$ cat src/rtl/uart_rx_pkg.sv
// Shared types for the buffered UART receiver: FSM states, parity modes,
// and the width of one FIFO entry ({data, parity_err, frame_err}).
package uart_rx_pkg;

  typedef enum logic [2:0] {
    ST_IDLE   = 3'd0,
    ST_START  = 3'd1,
    ST_DATA   = 3'd2,
    ST_PARITY = 3'd3,
    ST_STOP   = 3'd4
  } rx_state_e;

  typedef enum logic [1:0] {
    PAR_NONE = 2'd0,
    PAR_EVEN = 2'd1,
    PAR_ODD  = 2'd2
  } parity_mode_e;

  function automatic int entry_width(input int data_bits);
    return data_bits + 2;
  endfunction

endpackage

$ cat src/rtl/uart_rx_fifo.sv
// Synchronous FIFO for received frames. A pop and a push in the same cycle
// both take effect, even when full; the head reads as zero while empty.
module uart_rx_fifo #(
  parameter int WIDTH = 10,
  parameter int DEPTH = 8
) (
  input  logic                     clk_in,
  input  logic                     reset,
  input  logic                     push,
  input  logic [WIDTH-1:0]         wr_data,
  input  logic                     pop,
  output logic [WIDTH-1:0]         rd_data,
  output logic                     full,
  output logic                     empty,
  output logic [$clog2(DEPTH):0]   level
);

  localparam int AW = $clog2(DEPTH);
  localparam logic [AW:0] DEPTH_L = DEPTH[AW:0];

  logic [WIDTH-1:0] mem_q [DEPTH];
  logic [AW-1:0]    wr_ptr_q, wr_ptr_d, rd_ptr_q, rd_ptr_d;
  logic [AW:0]      level_q, level_d;
  logic             do_push, do_pop;

  assign empty   = (level_q == '0);
  assign full    = (level_q == DEPTH_L);
  assign level   = level_q;
  assign do_pop  = pop && !empty;
  assign do_push = push && (!full || do_pop);
  assign rd_data = empty ? '0 : mem_q[rd_ptr_q];

  // Pointers wrap naturally because DEPTH is a power of two.
  always_comb begin
    wr_ptr_d = wr_ptr_q;
    rd_ptr_d = rd_ptr_q;
    level_d  = level_q;
    if (do_push) wr_ptr_d = wr_ptr_q + 1'b1;
    if (do_pop)  rd_ptr_d = rd_ptr_q + 1'b1;
    if (do_push && !do_pop)      level_d = level_q + 1'b1;
    else if (do_pop && !do_push) level_d = level_q - 1'b1;
  end

  always_ff @(posedge clk_in or posedge reset) begin
    if (reset) begin
      wr_ptr_q <= '0;
      rd_ptr_q <= '0;
      level_q  <= '0;
    end else begin
      wr_ptr_q <= wr_ptr_d;
      rd_ptr_q <= rd_ptr_d;
      level_q  <= level_d;
    end
  end

  always_ff @(posedge clk_in) begin
    if (do_push) mem_q[wr_ptr_q] <= wr_data;
  end

endmodule

$ cat src/rtl/uart_rx_buffered.sv
// Oversampling UART receiver with optional parity, 1/2 stop bits and a
// receive FIFO; break frames are stored and re-arming waits for idle-high.
module uart_rx_buffered
  import uart_rx_pkg::*;
#(
  parameter int DATA_BITS   = 8,
  parameter int PARITY_MODE = 0,
  parameter int STOP_BITS   = 1,
  parameter int OVERSAMPLE  = 16,
  parameter int FIFO_DEPTH  = 8,
  parameter int DIV_WIDTH   = 16
) (
  input  logic                          clk_in,
  input  logic                          reset,
  input  logic                          uart_rx,
  input  logic                          rx_en,
  input  logic [DIV_WIDTH-1:0]          clk_div,
  output logic [DATA_BITS-1:0]          rx_data,
  output logic                          rx_parity_err,
  output logic                          rx_frame_err,
  output logic                          rx_valid,
  input  logic                          rx_ready,
  output logic                          overrun,
  input  logic                          clr_overrun,
  output logic [$clog2(FIFO_DEPTH):0]   fifo_level,
  output logic                          busy,
  output rx_state_e                     dbg_state
);

  localparam int EW = entry_width(DATA_BITS);
  localparam int TW = $clog2(OVERSAMPLE);
  localparam logic [TW-1:0] HALF_M1   = TW'(OVERSAMPLE / 2 - 1);
  localparam logic [TW-1:0] FULL_M1   = TW'(OVERSAMPLE - 1);
  localparam logic [3:0]    BIT_LAST  = 4'(DATA_BITS - 1);
  localparam logic [3:0]    STOP_LAST = 4'(STOP_BITS - 1);
  localparam parity_mode_e  PMODE     = parity_mode_e'(PARITY_MODE[1:0]);

  logic rx_meta_q, rx_meta_d, rx_sync_q, rx_sync_d, rx_prev_q, rx_prev_d;
  logic [DIV_WIDTH-1:0] div_q, div_d, cnt_q, cnt_d;
  logic overrun_q, overrun_d;
  logic tick, start_det, stop_err, push;
  logic fifo_full, fifo_empty;
  logic [EW-1:0] push_entry, head_entry;

  rx_state_e            state_q;
  logic [TW-1:0]        os_q;
  logic [3:0]           bit_q;
  logic [DATA_BITS-1:0] shift_q;
  logic                 par_err_q, frame_err_q, wait_high_q;

  assign tick       = (cnt_q == div_q);
  assign start_det  = (state_q == ST_IDLE) && rx_en && !wait_high_q && rx_prev_q && !rx_sync_q;
  assign stop_err   = frame_err_q | ~rx_sync_q;
  assign push       = (state_q == ST_STOP) && tick && (os_q == FULL_M1) && (bit_q == STOP_LAST);
  assign push_entry = {shift_q, par_err_q, stop_err};

  // The divisor is latched at start detection so a frame sees one bit rate.
  always_comb begin
    rx_meta_d = uart_rx;
    rx_sync_d = rx_meta_q;
    rx_prev_d = rx_sync_q;
    div_d     = div_q;
    cnt_d     = cnt_q + 1'b1;
    if (start_det) begin
      div_d = clk_div;
      cnt_d = '0;
    end else if (tick) begin
      cnt_d = '0;
    end
    overrun_d = (overrun_q & ~clr_overrun) | (push & fifo_full & ~(rx_ready & ~fifo_empty));
  end

  always_ff @(posedge clk_in or posedge reset) begin
    if (reset) begin
      rx_meta_q <= 1'b1;
      rx_sync_q <= 1'b1;
      rx_prev_q <= 1'b1;
      div_q     <= '0;
      cnt_q     <= '0;
      overrun_q <= 1'b0;
    end else begin
      rx_meta_q <= rx_meta_d;
      rx_sync_q <= rx_sync_d;
      rx_prev_q <= rx_prev_d;
      div_q     <= div_d;
      cnt_q     <= cnt_d;
      overrun_q <= overrun_d;
    end
  end

  always_ff @(posedge clk_in or posedge reset) begin
    if (reset) begin
      state_q     <= ST_IDLE;
      os_q        <= '0;
      bit_q       <= '0;
      shift_q     <= '0;
      par_err_q   <= 1'b0;
      frame_err_q <= 1'b0;
      wait_high_q <= 1'b0;
    end else begin
      case (state_q)
        ST_IDLE: begin
          if (rx_sync_q) wait_high_q <= 1'b0;
          if (start_det) begin
            state_q     <= ST_START;
            os_q        <= '0;
            bit_q       <= '0;
            par_err_q   <= 1'b0;
            frame_err_q <= 1'b0;
          end
        end
        ST_START: if (tick) begin
          if (os_q == HALF_M1) begin
            os_q    <= '0;
            state_q <= rx_sync_q ? ST_IDLE : ST_DATA;
          end else os_q <= os_q + 1'b1;
        end
        ST_DATA: if (tick) begin
          if (os_q == FULL_M1) begin
            os_q    <= '0;
            shift_q <= {rx_sync_q, shift_q[DATA_BITS-1:1]};
            if (bit_q == BIT_LAST) begin
              bit_q   <= '0;
              state_q <= (PMODE == PAR_NONE) ? ST_STOP : ST_PARITY;
            end else bit_q <= bit_q + 1'b1;
          end else os_q <= os_q + 1'b1;
        end
        ST_PARITY: if (tick) begin
          if (os_q == FULL_M1) begin
            os_q      <= '0;
            par_err_q <= ((rx_sync_q ^ (^shift_q)) != (PMODE == PAR_ODD));
            state_q   <= ST_STOP;
          end else os_q <= os_q + 1'b1;
        end
        ST_STOP: if (tick) begin
          if (os_q == FULL_M1) begin
            os_q        <= '0;
            frame_err_q <= stop_err;
            if (bit_q == STOP_LAST) begin
              state_q     <= ST_IDLE;
              wait_high_q <= stop_err && (shift_q == '0);
            end else bit_q <= bit_q + 1'b1;
          end else os_q <= os_q + 1'b1;
        end
        default: state_q <= ST_IDLE;
      endcase
    end
  end

  // rx_valid/rx_ready: the head entry transfers on a clk_in edge where both
  // are high; until then rx_valid stays high and the head is held stable.
  uart_rx_fifo #(.WIDTH(EW), .DEPTH(FIFO_DEPTH)) u_fifo (
    .clk_in  (clk_in),
    .reset   (reset),
    .push    (push),
    .wr_data (push_entry),
    .pop     (rx_ready),
    .rd_data (head_entry),
    .full    (fifo_full),
    .empty   (fifo_empty),
    .level   (fifo_level)
  );

  assign {rx_data, rx_parity_err, rx_frame_err} = head_entry;
  assign rx_valid  = ~fifo_empty;
  assign overrun   = overrun_q;
  assign busy      = (state_q != ST_IDLE);
  assign dbg_state = state_q;

endmodule

$ cat config.mk
export PLATFORM = ihp-sg13g2
export DESIGN_NAME = uart_rx_buffered
export DESIGN_NICKNAME = d
export VERILOG_FILES = /design/src/rtl/uart_rx_pkg.sv /design/src/rtl/uart_rx_fifo.sv /design/src/rtl/uart_rx_buffered.sv
export SDC_FILE = /design/constraint.sdc
export NUM_CORES = 1
export LEC_CHECK = 0
export BUFFER_PORTS_ARGS = -buffer_cell sg13g2_buf_2
export CAP_MARGIN = 20
export CORE_MARGIN = 20
export CORE_UTILIZATION = 50
export DETAILED_ROUTE_END_ITERATION = 16
export PLACE_DENSITY = 0.8
export SLEW_MARGIN = 20
export SYNTH_ARGS = -nofsm -noshare
export SYNTH_HDL_FRONTEND = slang
export SYNTH_SLANG_ARGS = --single-unit
$ cat constraint.sdc
create_clock -name clk_in -period 3.8 [get_ports clk_in]
set_input_delay 0.76 -clock clk_in [delete_from_list [all_inputs] [get_ports clk_in]]
set_output_delay 0.76 -clock clk_in [all_outputs]
set_load 0.02 [all_outputs]
## Word-level counts from Yosys, hierarchy flattened

Memories as Yosys holds them, arrays and structs flattened.
Cells that the tools add are included.

- Memories kept: 1
- Logic and storage cells: 141
- Bits in latches: 0
- Memory bits (read-only): 0
- Register bits after elaboration: 68
- Memory bits (writable): 80
- Input port bits: 22

Memories:

| memory | depth | width | rd ports | clocked after memory_dff | wr ports | RTL line | RTL |
|---|---|---|---|---|---|---|---|
| u_fifo.mem_q | 8 | 10 | 1 | 0 | 1 | uart_rx_fifo.sv:21 | `logic [WIDTH-1:0] mem_q [DEPTH];` |

- Bitwise logic cells: 11
- $mul: 0
- Muxes and demuxes: 45
- Add/sub/neg operators: 7
- Shift-type cells: 0
- Equal/unequal tests: 23
- Reduce and logical (&&, ||, !) cells: 38
- Divide/modulo/power cells: 0
- Magnitude comparators: 0

Operators with widths:

| operator | number |
|---|---|
| 4-bit 2-to-1 mux | 13 |
| 3-bit 2-to-1 mux | 11 |
| 16-bit 2-to-1 mux | 2 |
| 4-bit case mux with 3 select lines | 2 |
| 2-bit != test, second input constant | 11 |
| 16-bit by 1-bit adder with 16-bit output, second input constant | 1 |
| 16-bit equality test | 1 |
| 3-bit case mux with 5 select lines | 1 |
| 4-bit by 1-bit adder with 4-bit output, second input constant | 3 |
| 1-bit logical AND | 12 |
| 4-bit AND reduction | 3 |
| 1-bit 2-to-1 mux | 11 |
| 11-bit AND reduction | 1 |
| 10-bit 2-to-1 mux | 1 |
| 3-bit nonzero test | 3 |
| 4-bit by 3-bit equality test with 1-bit output, second input constant | 2 |
| 4-bit equality test, second input constant | 2 |
| 4-bit logical NOT | 2 |
| 8-bit logical NOT | 1 |
| 8-bit XOR reduction | 1 |
| 7-bit AND reduction | 1 |
| 3-bit by 1-bit adder with 3-bit output, second input constant | 2 |
| 3-bit by 2-bit equality test with 1-bit output, second input constant | 2 |
| 1-bit logical NOT | 6 |
| other kinds (16) | 29 |

## Depth between registers and ports, before layout

Gate-level depths: netlist (run 1).

- Depth after elaboration: 9
- Gate-level depth with buffers: 10
- Depth with buffers taken out: 7

## Modules after synthesis

A second synthesis (run 1) with hierarchy kept.

- Cells, all modules: 663
- Area total of the unflattened synthesis: 13,731.2 sq um

By module, submodules not included:

| module | instances | sequential area each (sq um) | area an instance (sq um) | cells each |
|---|---|---|---|---|
| uart_rx_fifo | 1 | 4,409.0 | 8,197.3 | 370 |
| uart_rx_buffered | 1 | 2,841.4 | 5,533.8 | 293 |

## Least setup slack after synthesis (run 1)

Ideal clock, no wire load.

- Path kind: register to output
- From: reg u_fifo.rd_ptr_q[0]
- To: out rx_data[0]
- Data arrival time: 1.097 ns
- Cell stages (with the launch flop): 6
- Required time: 3.040 ns
- Path slack: 1.943 ns
- Path through: dfrbpq_1 buf_1 buf_1 mux4_1 nand2_1 a21oi_1

- Word-level cells in the longest chain between the ends: 2

Ends and longest elaborated chain:

| element | RTL line | RTL |
|---|---|---|
| start: declaration | uart_rx_fifo.sv:22 | `logic [AW-1:0] wr_ptr_q, wr_ptr_d, rd_ptr_q, rd_ptr_d;` |
| start signal: assignment | uart_rx_fifo.sv:51 | `rd_ptr_q <= rd_ptr_d;` |
| memory read 8 x 10 bit | n/a |  |
| 10-bit 2-to-1 mux | uart_rx_fifo.sv:31 | `assign rd_data = empty ? '0 : mem_q[rd_ptr_q];` |
| end: declaration | uart_rx_buffered.sv:18 | `output logic [DATA_BITS-1:0] rx_data,` |

No other way between the ends.

## Worst setup path in the final report (run 1)

- From: reg u_fifo.rd_ptr_q[0]
- To: out rx_data[2]

Same word-level chain as after synthesis.

==> impl_metrics.yaml, run 1 <==
worst_hold_path:
  hp-class: "reg2reg"
cts:
  ctsLongestPathBuffers: 3
  clock-sinks: 148
  hold_buffers: 0
  clock_latency_ns: 0.37
  cts_setup_buffers: 0
  htree_levels: 5
  clk_root_buffer_cell: "buf_8"
  cts_tree: "built"
  cts_made_buffers: 49
  cts.reportedPaths.clkPinSlew_ns: 0.03
  cts_resized: 0
sta:
  relSlewSlack_pct: 64.3
  setup_viol: 0
  period_share_pct: 70.3
  max_freq_ghz: 0.374
  clock_skew_ns: 0.00591
  worst_pin_slew_ns: 0.896
  fin_crit_ns: 2.67
  finalHoldViolCount: 0
  rsz0062_at_grt: "false"
  tns_ns: 0
  drv_fanout: 1
  finalMaxSlewViolations: 0
die:
  start_util_pct: 51.3
  die_h_microns: 206
  die-area_sq_um: 42500
  core-area_sq_um: 26900
  io_pins: 42
  n_tap_cell: 0
  rows: 43
  die_w_microns: 206
final_layout:
  final_cells: 806
  drive_above_1_share_pct: 13.8
  nNetsFinal: 818
  final_common_cell: "dfrbpq_1"
  area_growth_pct: 15.6
  final_cell_mix: "dfrbpq_1 (148), mux2_1 (108), tiehi (80), buf_1 (51), buf_2 (41)"
  fillers: 1280
  antenna_cells: 0
power:
  cellPowerDensity_nw_per_um2: 271
  p_leak_nw: 801
  irDropWorstVdd_mv: 3.35
yosys:
  synth.distinct_cells: 39
  syn_area_per_cell_sq_um: 21.9
  syn_area_sq_um: 13800
  synth_sequential_area_ratio_pct: 52.5
  ys_seq_elements: 148
  yosys_warnings: 1
  synth-main-ff-cell: "dfrbpq_1"
  syn_inst: 631
grt:
  grt_pass1_wl_mm: 35.7
  antenna_found_initial: 0
  grt_pass1_vias: 5284
  grt_max_degree: 17
  grt_usage_pct: 7.26
  grt_overflow_total: 0
route:
  dr.pass1.iters: 4
  drt_iter0_drc: 295
  wirelength_mm: 22.6
  antenna_left: 0
  drc: 0
  vias_per_cell: 6.28
  wl_per_cell_microns: 28.0
  vias: 5060
placement:
  hpwl_mm: 16.5
  dp_cells: 745
  port_buffers: 41
  gp_congestion: 0.509
job:
  maxCapViolations: 0
setup_path:
  cp-end-kind: "output port"
  worstPathArrival_ns: 1.91
  critical_path.max_fanout: 8
  cp.required_ns: 3.04
  start_kind: "register"
  path_class: "reg2out"
status:
  failed_checks: "max-fanout violations"
  status: "finished, violations left"
## registers in the layout, indices dropped and copies added (netlist names), 4 cells and up
name / flops
bit_q: 4
cnt_q: 16
div_q: 16
os_q: 4
shift_q: 8
u_fifo.level: 4
u_fifo.mem_q: 80
## synthesized netlist by cell type, types with 2 or more instances
library cell	count	share of area, %
and2_1	6	0.39
and4_2	2	0.24
nand2b_1	20	1.3
nand2_1	34	1.8
buf_8	12	2.1
nand3b_1	4	0.37
buf_4	11	1.2
dlygate4sd2_1	3	0.32
mux4_1	20	5.5
xor2_1	27	2.8
buf_1	19	1.0
nand3_1	17	1.1
nand4_1	9	0.71
xnor2_1	20	2.1
nor2_2	3	0.24
nand2_2	2	0.16
a221oi_1	3	0.32
a21o_1	9	0.83
o21ai_1	16	1.1
nor2_1	31	1.6
buf_2	12	0.79
nor4_1	9	0.71
dfrbpq_1	148	53
or2_1	4	0.26
nor3_1	11	0.72
or4_1	2	0.21
a21oi_1	23	1.5
inv_1	15	0.59
or3_1	3	0.28
mux2_1	108	14
nor4_2	7	1.1
nor3_2	3	0.36
a22oi_1	2	0.16
nand2b_2	3	0.32
and4_1	5	0.53
nor2b_1	5	0.33
## worst max-delay path, stage by stage (launching register included)
cell and delay [ns]:
dfrbpq_1 0.27, buf_1 0.27, buf_1 0.40, mux4_1 0.34, nand2_1 0.07, a21oi_1 0.07
buf_2 0.11
## power breakdown
group	switching, mW	internal [mW]
clock network	0.542	1.26
registers	0.0621	2.24
logic	0.102	0.122
total	0.706	3.61
## path summary, 6_finish.rpt
| check | start | end | slack, ns | depth (start not counted) |
|---|---|---|---|---|
| worst min register to register | rx_meta_q$_DFF_PP1_ | rx_prev_d$_DFF_PP1_ | 0.20 | 0 |
| worst max register to register | cnt_q[11]$_DFF_PP0_ | u_fifo.mem_q[5][4]$_DFFE_PP_ | 1.57 | 8 |
| max in group asynchronous | reset | u_fifo.level[1]$_DFFE_PP0P_ | 2.35 | 5 |
| worst min-delay path | rx_meta_q$_DFF_PP1_ | rx_prev_d$_DFF_PP1_ | 0.20 | 0 |
| worst max-delay path | u_fifo.rd_ptr_q[0]$_DFFE_PP0P_ | rx_data[2] | 1.13 | 6 |
| min in group asynchronous | reset | div_q[6]$_DFFE_PP0P_ | 0.73 | 2 |
## routing by layer
| layer | global-route usage (%) | up-vias | wire length [microns] |
|---|---|---|---|
| Metal3 | 11.4 | 101 | 9760 |
| Metal5 | 0 | - | 0 |
| Metal1 | - | 2616 | - |
| Metal2 | 18.3 | 2343 | 12300 |
| Metal4 | 0.0952 | 0 | 482 |
## area by class of cell
type                       count  area [sq um]  area share, %
tie                           80           581           3.64
clock inverter                12          65.3          0.410
inverter                      15          81.6          0.512
sequential                   148          7250           45.5
timing repair buffer          92           742           4.65
multi-input combinational    410          5730           35.9
clock buffer                  49          1500           9.43
## stage by stage
step                      setup WS (ns)  area [sq um]  hold slack, ns  power, mW  utilization, %
after CTS                          1.12         16000           0.199       4.33            59.3
after detailed placement           1.54         14400           0.195       2.53            53.4
after global routing               1.02         16000           0.202       4.44            59.3
final                              1.13         16000           0.197       4.32            59.3
after floorplan                    1.64         14400           0.184       2.50               -
after global placement             1.62         14400           0.186       2.52            53.4
## cells by family (layout without fill, tap and decap cells)
group,Yosys count,count (layout),synth area share (%)
flops,148,148,52.5
other cells,1,80,0.0526
xor+xnor,47,47,4.94
buf+inv,72,168,5.90
mux,128,128,19.7
compound gates,53,53,3.87
simple gates,182,182,13.0
(Power assumes the default switching activity.)
==> inputs of run 2 (changes only) <==
- clock period: 3.8 -> 2.6 ns (I/O delays scaled with it)
==> run 2 against run 1 <==
Effect of this change: the flow still finishes with violations (max-fanout violations); sequential cell count unchanged; register-to-register slack worse by 1.1 ns; non-clock buffer count rose by 2; total power rose by 46%; final area grew 0.20%; clock-buffer cell count unchanged; sequential share of layout area shrank 0.093 points; die area stayed put; via count hardly changed; critical path depth fell by 1; wire length is 0.40% higher.
==> impl_metrics.yaml, run 2 (synthesized netlist as in run 1, its figures left out) <==
sta:
  rsz0062_at_grt: "false"
  tns_ns: 0
  fin_crit_ns: 2.20
  setup_viol: 0
  worst_pin_slew_ns: 0.479
  setup_ws_ns: 0.404
  relSlewSlack_pct: 80.9
  period_share_pct: 84.4
  drv_fanout: 1
  whs_ns: 0.193
  finalMaxSlewViolations: 0
  max_freq_ghz: 0.455
  finalHoldViolCount: 0
  clock_skew_ns: 0.00672
placement:
  port_buffers: 41
  dpl-instance-area_sq_um: 14400
  pre_cts_slack_ns: 0.601
  gp_congestion: 0.507
  hpwl_mm: 16.6
  dp_cells: 747
power:
  irDropWorstVdd_mv: 6.06
  power_mw: 6.32
  cellPowerDensity_nw_per_um2: 396
  p_leak_nw: 797
route:
  dr.pass1.iters: 4
  wl_per_cell_microns: 28.1
  antenna_left: 0
  drt_iter0_drc: 232
  wirelength_mm: 22.7
  vias: 5058
  drc: 0
  vias_per_cell: 6.26
worst_hold_path:
  min_to: "rx_prev_d$_DFF_PP1_"
  hp-class: "reg2reg"
  hp-start: "rx_meta_q$_DFF_PP1_"
  min_delay_path_depth: 0
final_layout:
  top_regs: "u_fifo.mem_q: 80 flops, cnt_q: 16 flops, div_q: 16 flops"
  antenna_cells: 0
  nNetsFinal: 820
  fin_area_sq_um: 16000
  final_cell_mix: "dfrbpq_1 (148), mux2_1 (108), tiehi (80), buf_1 (49), buf_2 (43)"
  final_common_cell: "dfrbpq_1"
  post-route-util_pct: 59.4
  final_cells: 808
  area_growth_pct: 15.8
  regMostFlops: "u_fifo.mem_q"
  drive_above_1_share_pct: 14.2
  largest_reg_flops: 80
grt:
  grt_pass1_vias: 5334
  grt_pass1_wl_mm: 36.0
  grt_usage_pct: 7.37
  grt_overflow_total: 0
  grt_max_degree: 17
  antenna_found_initial: 0
die:
  io_pins: 42
  die_h_microns: 206
  die_w_microns: 206
  die-area_sq_um: 42500
  core-area_sq_um: 26900
  n_tap_cell: 0
  start_util_pct: 51.3
  rows: 43
cts:
  clock-sinks: 148
  clk_root_buffer_cell: "buf_8"
  cts_tree: "built"
  htree_levels: 5
  clock_latency_ns: 0.37
  ctsLongestPathBuffers: 3
  cts_resized: 0
  hold_buffers: 0
  cts_setup_buffers: 0
  cts_made_buffers: 49
  cts.reportedPaths.clkPinSlew_ns: 0.02
setup_path:
  worstSetupStartpoint: "u_fifo.rd_ptr_q[0]$_DFFE_PP0P_"
  r2r-end: "u_fifo.mem_q[2][7]$_DFFE_PP_"
  critical_path.max_fanout: 8
  r2r-start: "cnt_q[1]$_DFF_PP0_"
  ff2ff_path_depth: 7
  path_class: "reg2out"
  cp.required_ns: 2.08
  reg2reg_slack_ns: 0.52
  cp-end-kind: "output port"
  worstPathArrival_ns: 1.68
  start_kind: "register"
status:
  failed_checks: "max-fanout violations"
  status: "finished, violations left"
job:
  maxCapViolations: 0
==> run 2: changes by cell type in the layout (fill, tap and decap cells not counted), sizes merged <==
cell	before	now
buf	141	143
==> run 2: final cells by class <==
type                            count  area (sq um)
Fill cell                        1301         10900
Sequential cell                   148          7250
Multi-Input combinational cell    410          5730
Clock buffer                       49          1500
Timing Repair Buffer               94           775
Tie cell                           80           581
Inverter                           15          81.6
Clock inverter                     12          65.3
==> run 2: worst max-delay path by stage <==
stage | endpoint | cells past startpoint | slack (ns)
after floorplan | bit_q[0]$_DFFE_PP0P_ | 1 | 0.68
after global placement | u_fifo.mem_q[5][5]$_DFFE_PP_ | 7 | 0.62
after detailed placement | u_fifo.mem_q[5][3]$_DFFE_PP_ | 7 | 0.60
after CTS | rx_data[0] | 5 | 0.38
after global routing | rx_data[3] | 5 | 0.30
final | rx_data[0] | 5 | 0.40
==> run 2: power by group <==
group          total (mW)  switching (mW)  internal (mW)
Sequential           3.36          0.0932           3.27
Combinational       0.329           0.150          0.178
Clock                2.63           0.796           1.84
==> run 2: metal layers <==
layer / part of all wire, % / routed length (microns) / track usage [%]
Metal2: 55 / 12600 / 19.0
Metal3: 42 / 9630 / 11.4
Metal4: 2.0 / 461 / 0
Metal5: 0.0088 / 2 / 0
==> run 2: worst max-delay path, cell delays in order (launching register included) <==
cell and delay [ns]:
dfrbpq_1 0.30, buf_1 0.41, mux4_1 0.35, nand2_1 0.06, a21oi_1 0.08, buf_2 0.11
==> inputs of run 3 (changes only) <==
- clock period: 2.6 -> 2.2 ns (I/O delays scaled with it)
==> run 3 against run 2 <==
Effect of this change: the run still ends with max-fanout violations unresolved; first-iteration DRC count up 6.5%; clock power up 18%; largest cell class unchanged; hold slack worse by 0.016 ns; sequential cell count unchanged; die area unchanged; non-clock buffer count up 3; wire length down 1.4%.
==> impl_metrics.yaml, run 3 (synthesized netlist as in run 1, its figures left out) <==
cts:
  cts_resized: 0
  cts_tree: "built"
  clock-sinks: 148
  ctsLongestPathBuffers: 3
  cts_setup_buffers: 0
  cts_made_buffers: 49
  clk_root_buffer_cell: "buf_8"
  htree_levels: 5
  hold_buffers: 0
  cts.reportedPaths.clkPinSlew_ns: 0.03
  clock_latency_ns: 0.37
final_layout:
  fillers: 1319
  top_regs: "u_fifo.mem_q: 80 flops, cnt_q: 16 flops, div_q: 16 flops"
  nNetsFinal: 823
  drive_above_1_share_pct: 14.4
  final_common_cell: "dfrbpq_1"
  largest_reg_flops: 80
  final_cell_mix: "dfrbpq_1 (148), mux2_1 (108), tiehi (80), buf_1 (50), buf_2 (45)"
  regMostFlops: "u_fifo.mem_q"
  antenna_cells: 0
  area_growth_pct: 16.0
  post-route-util_pct: 59.5
die:
  die_w_microns: 206
  n_tap_cell: 0
  die-area_sq_um: 42500
  start_util_pct: 51.3
  rows: 43
  die_h_microns: 206
  core-area_sq_um: 26900
  io_pins: 42
placement:
  port_buffers: 41
  hpwl_mm: 16.7
  pre_cts_slack_ns: 0.236
  gp_congestion: 0.506
grt:
  grt_pass1_vias: 5339
  grt_overflow_total: 0
  grt_max_degree: 17
  grt_usage_pct: 7.25
  antenna_found_initial: 0
  grt_pass1_wl_mm: 35.8
setup_path:
  crit_chain: "buf_1 > mux4_1 > nand2_1 > a21oi_1 > buf_2"
  worstSetupStartpoint: "u_fifo.rd_ptr_q[0]$_DFFE_PP0P_"
  crit_path_end: "rx_data[5]"
  critical_path.max_fanout: 8
  r2r-start: "cnt_q[1]$_DFF_PP0_"
  ff2ff_path_depth: 8
  critPathSlowestCell: "dfrbpq_1"
  reg2reg_slack_ns: 0.27
  cpPeakStageDelay_ns: 0.34
  r2r-end: "shift_q[1]$_DFFE_PP0P_"
  start_kind: "register"
  worstPathArrival_ns: 1.58
  cp.required_ns: 1.76
  cp-end-kind: "output port"
  path_class: "reg2out"
status:
  failed_checks: "max-fanout violations"
  status: "finished, violations left"
sta:
  clock_skew_ns: 0.00593
  max_freq_ghz: 0.495
  fin_crit_ns: 2.02
  worst_pin_slew_ns: 0.399
  drv_fanout: 1
  finalHoldViolCount: 0
  relSlewSlack_pct: 84.1
  setup_viol: 0
  finalMaxSlewViolations: 0
  whs_ns: 0.177
  setup_ws_ns: 0.180
  rsz0062_at_grt: "false"
  period_share_pct: 91.8
  tns_ns: 0
power:
  p_leak_nw: 789
  cellPowerDensity_nw_per_um2: 467
  irDropWorstVdd_mv: 4.33
route:
  dr.pass1.iters: 4
  route.metal3.wl_mm: 9.52
  wl_metal4_microns: 689
  antenna_left: 0
  drt_iter0_drc: 247
  vias_per_cell: 6.30
  wl_metal2_mm: 12.1
  wirelength_mm: 22.4
  drc: 0
  wl_per_cell_microns: 27.6
  vias: 5106
worst_hold_path:
  hp-class: "in2reg"
job:
  maxCapViolations: 0
## run 3: changes by cell type in the layout (fill, tap and decap cells not counted)
cell	previous run	this run
buf_1	49	50
buf_2	43	45
## run 3: worst min path at each step
stage	start	endpoint	slack [ns]	depth (start not counted)
global placement	rx_meta_q$_DFF_PP1_	rx_prev_d$_DFF_PP1_	0.19	0
global route	uart_rx	rx_meta_q$_DFF_PP1_	0.15	2
detailed placement	rx_meta_q$_DFF_PP1_	rx_prev_d$_DFF_PP1_	0.19	0
finish	uart_rx	rx_meta_q$_DFF_PP1_	0.18	2
CTS	uart_rx	rx_meta_q$_DFF_PP1_	0.17	2
floorplan	rx_meta_q$_DFF_PP1_	rx_prev_d$_DFF_PP1_	0.18	0
## run 3: final cells by class
cell class                 count  area (sq um)  share of cell area, %
clock buffer                  49          1500                   9.40
inverter                      15          81.6                  0.510
clock inverter                12          65.3                  0.408
multi-input combinational    410          5730                   35.8
tie                           80           581                   3.63
timing repair buffer          97           800                   5.00
sequential                   148          7250                   45.3
## run 3: stage by stage
step / cell area (sq um) / std cells / power, mW
after floorplan: 14400 / 710 / 4.32
after global placement: 14400 / 750 / 4.37
after detailed placement: 14400 / 750 / 4.39
after CTS: 16000 / 811 / 7.49
after global routing: 16000 / 811 / 7.67
final: 16000 / 811 / 7.47
## run 3: critical path: cells and delay by family (launching register included)
family | cells | cell delay, ns
buffers and inverters | 2 | 0.43
DFF | 1 | 0.34
muxes | 1 | 0.31
AOI/OAI and AO/OA | 1 | 0.07
and+or+nand+nor | 1 | 0.05
## run 3: report_power, final
part	internal (mW)	switching (mW)	total, mW
Clock	2.17	0.940	3.11
Sequential	3.86	0.109	3.97
Combinational	0.211	0.182	0.393
Total	6.24	1.23	7.47
## run 3: layer usage
layer   part of all wire [%]  track usage (%)  up-vias
Metal2                    54             18.6     2329
Metal5                     0                0        -
Metal4                   3.1           0.0529        0
Metal1                     -                -     2631
Metal3                    43             11.2      146
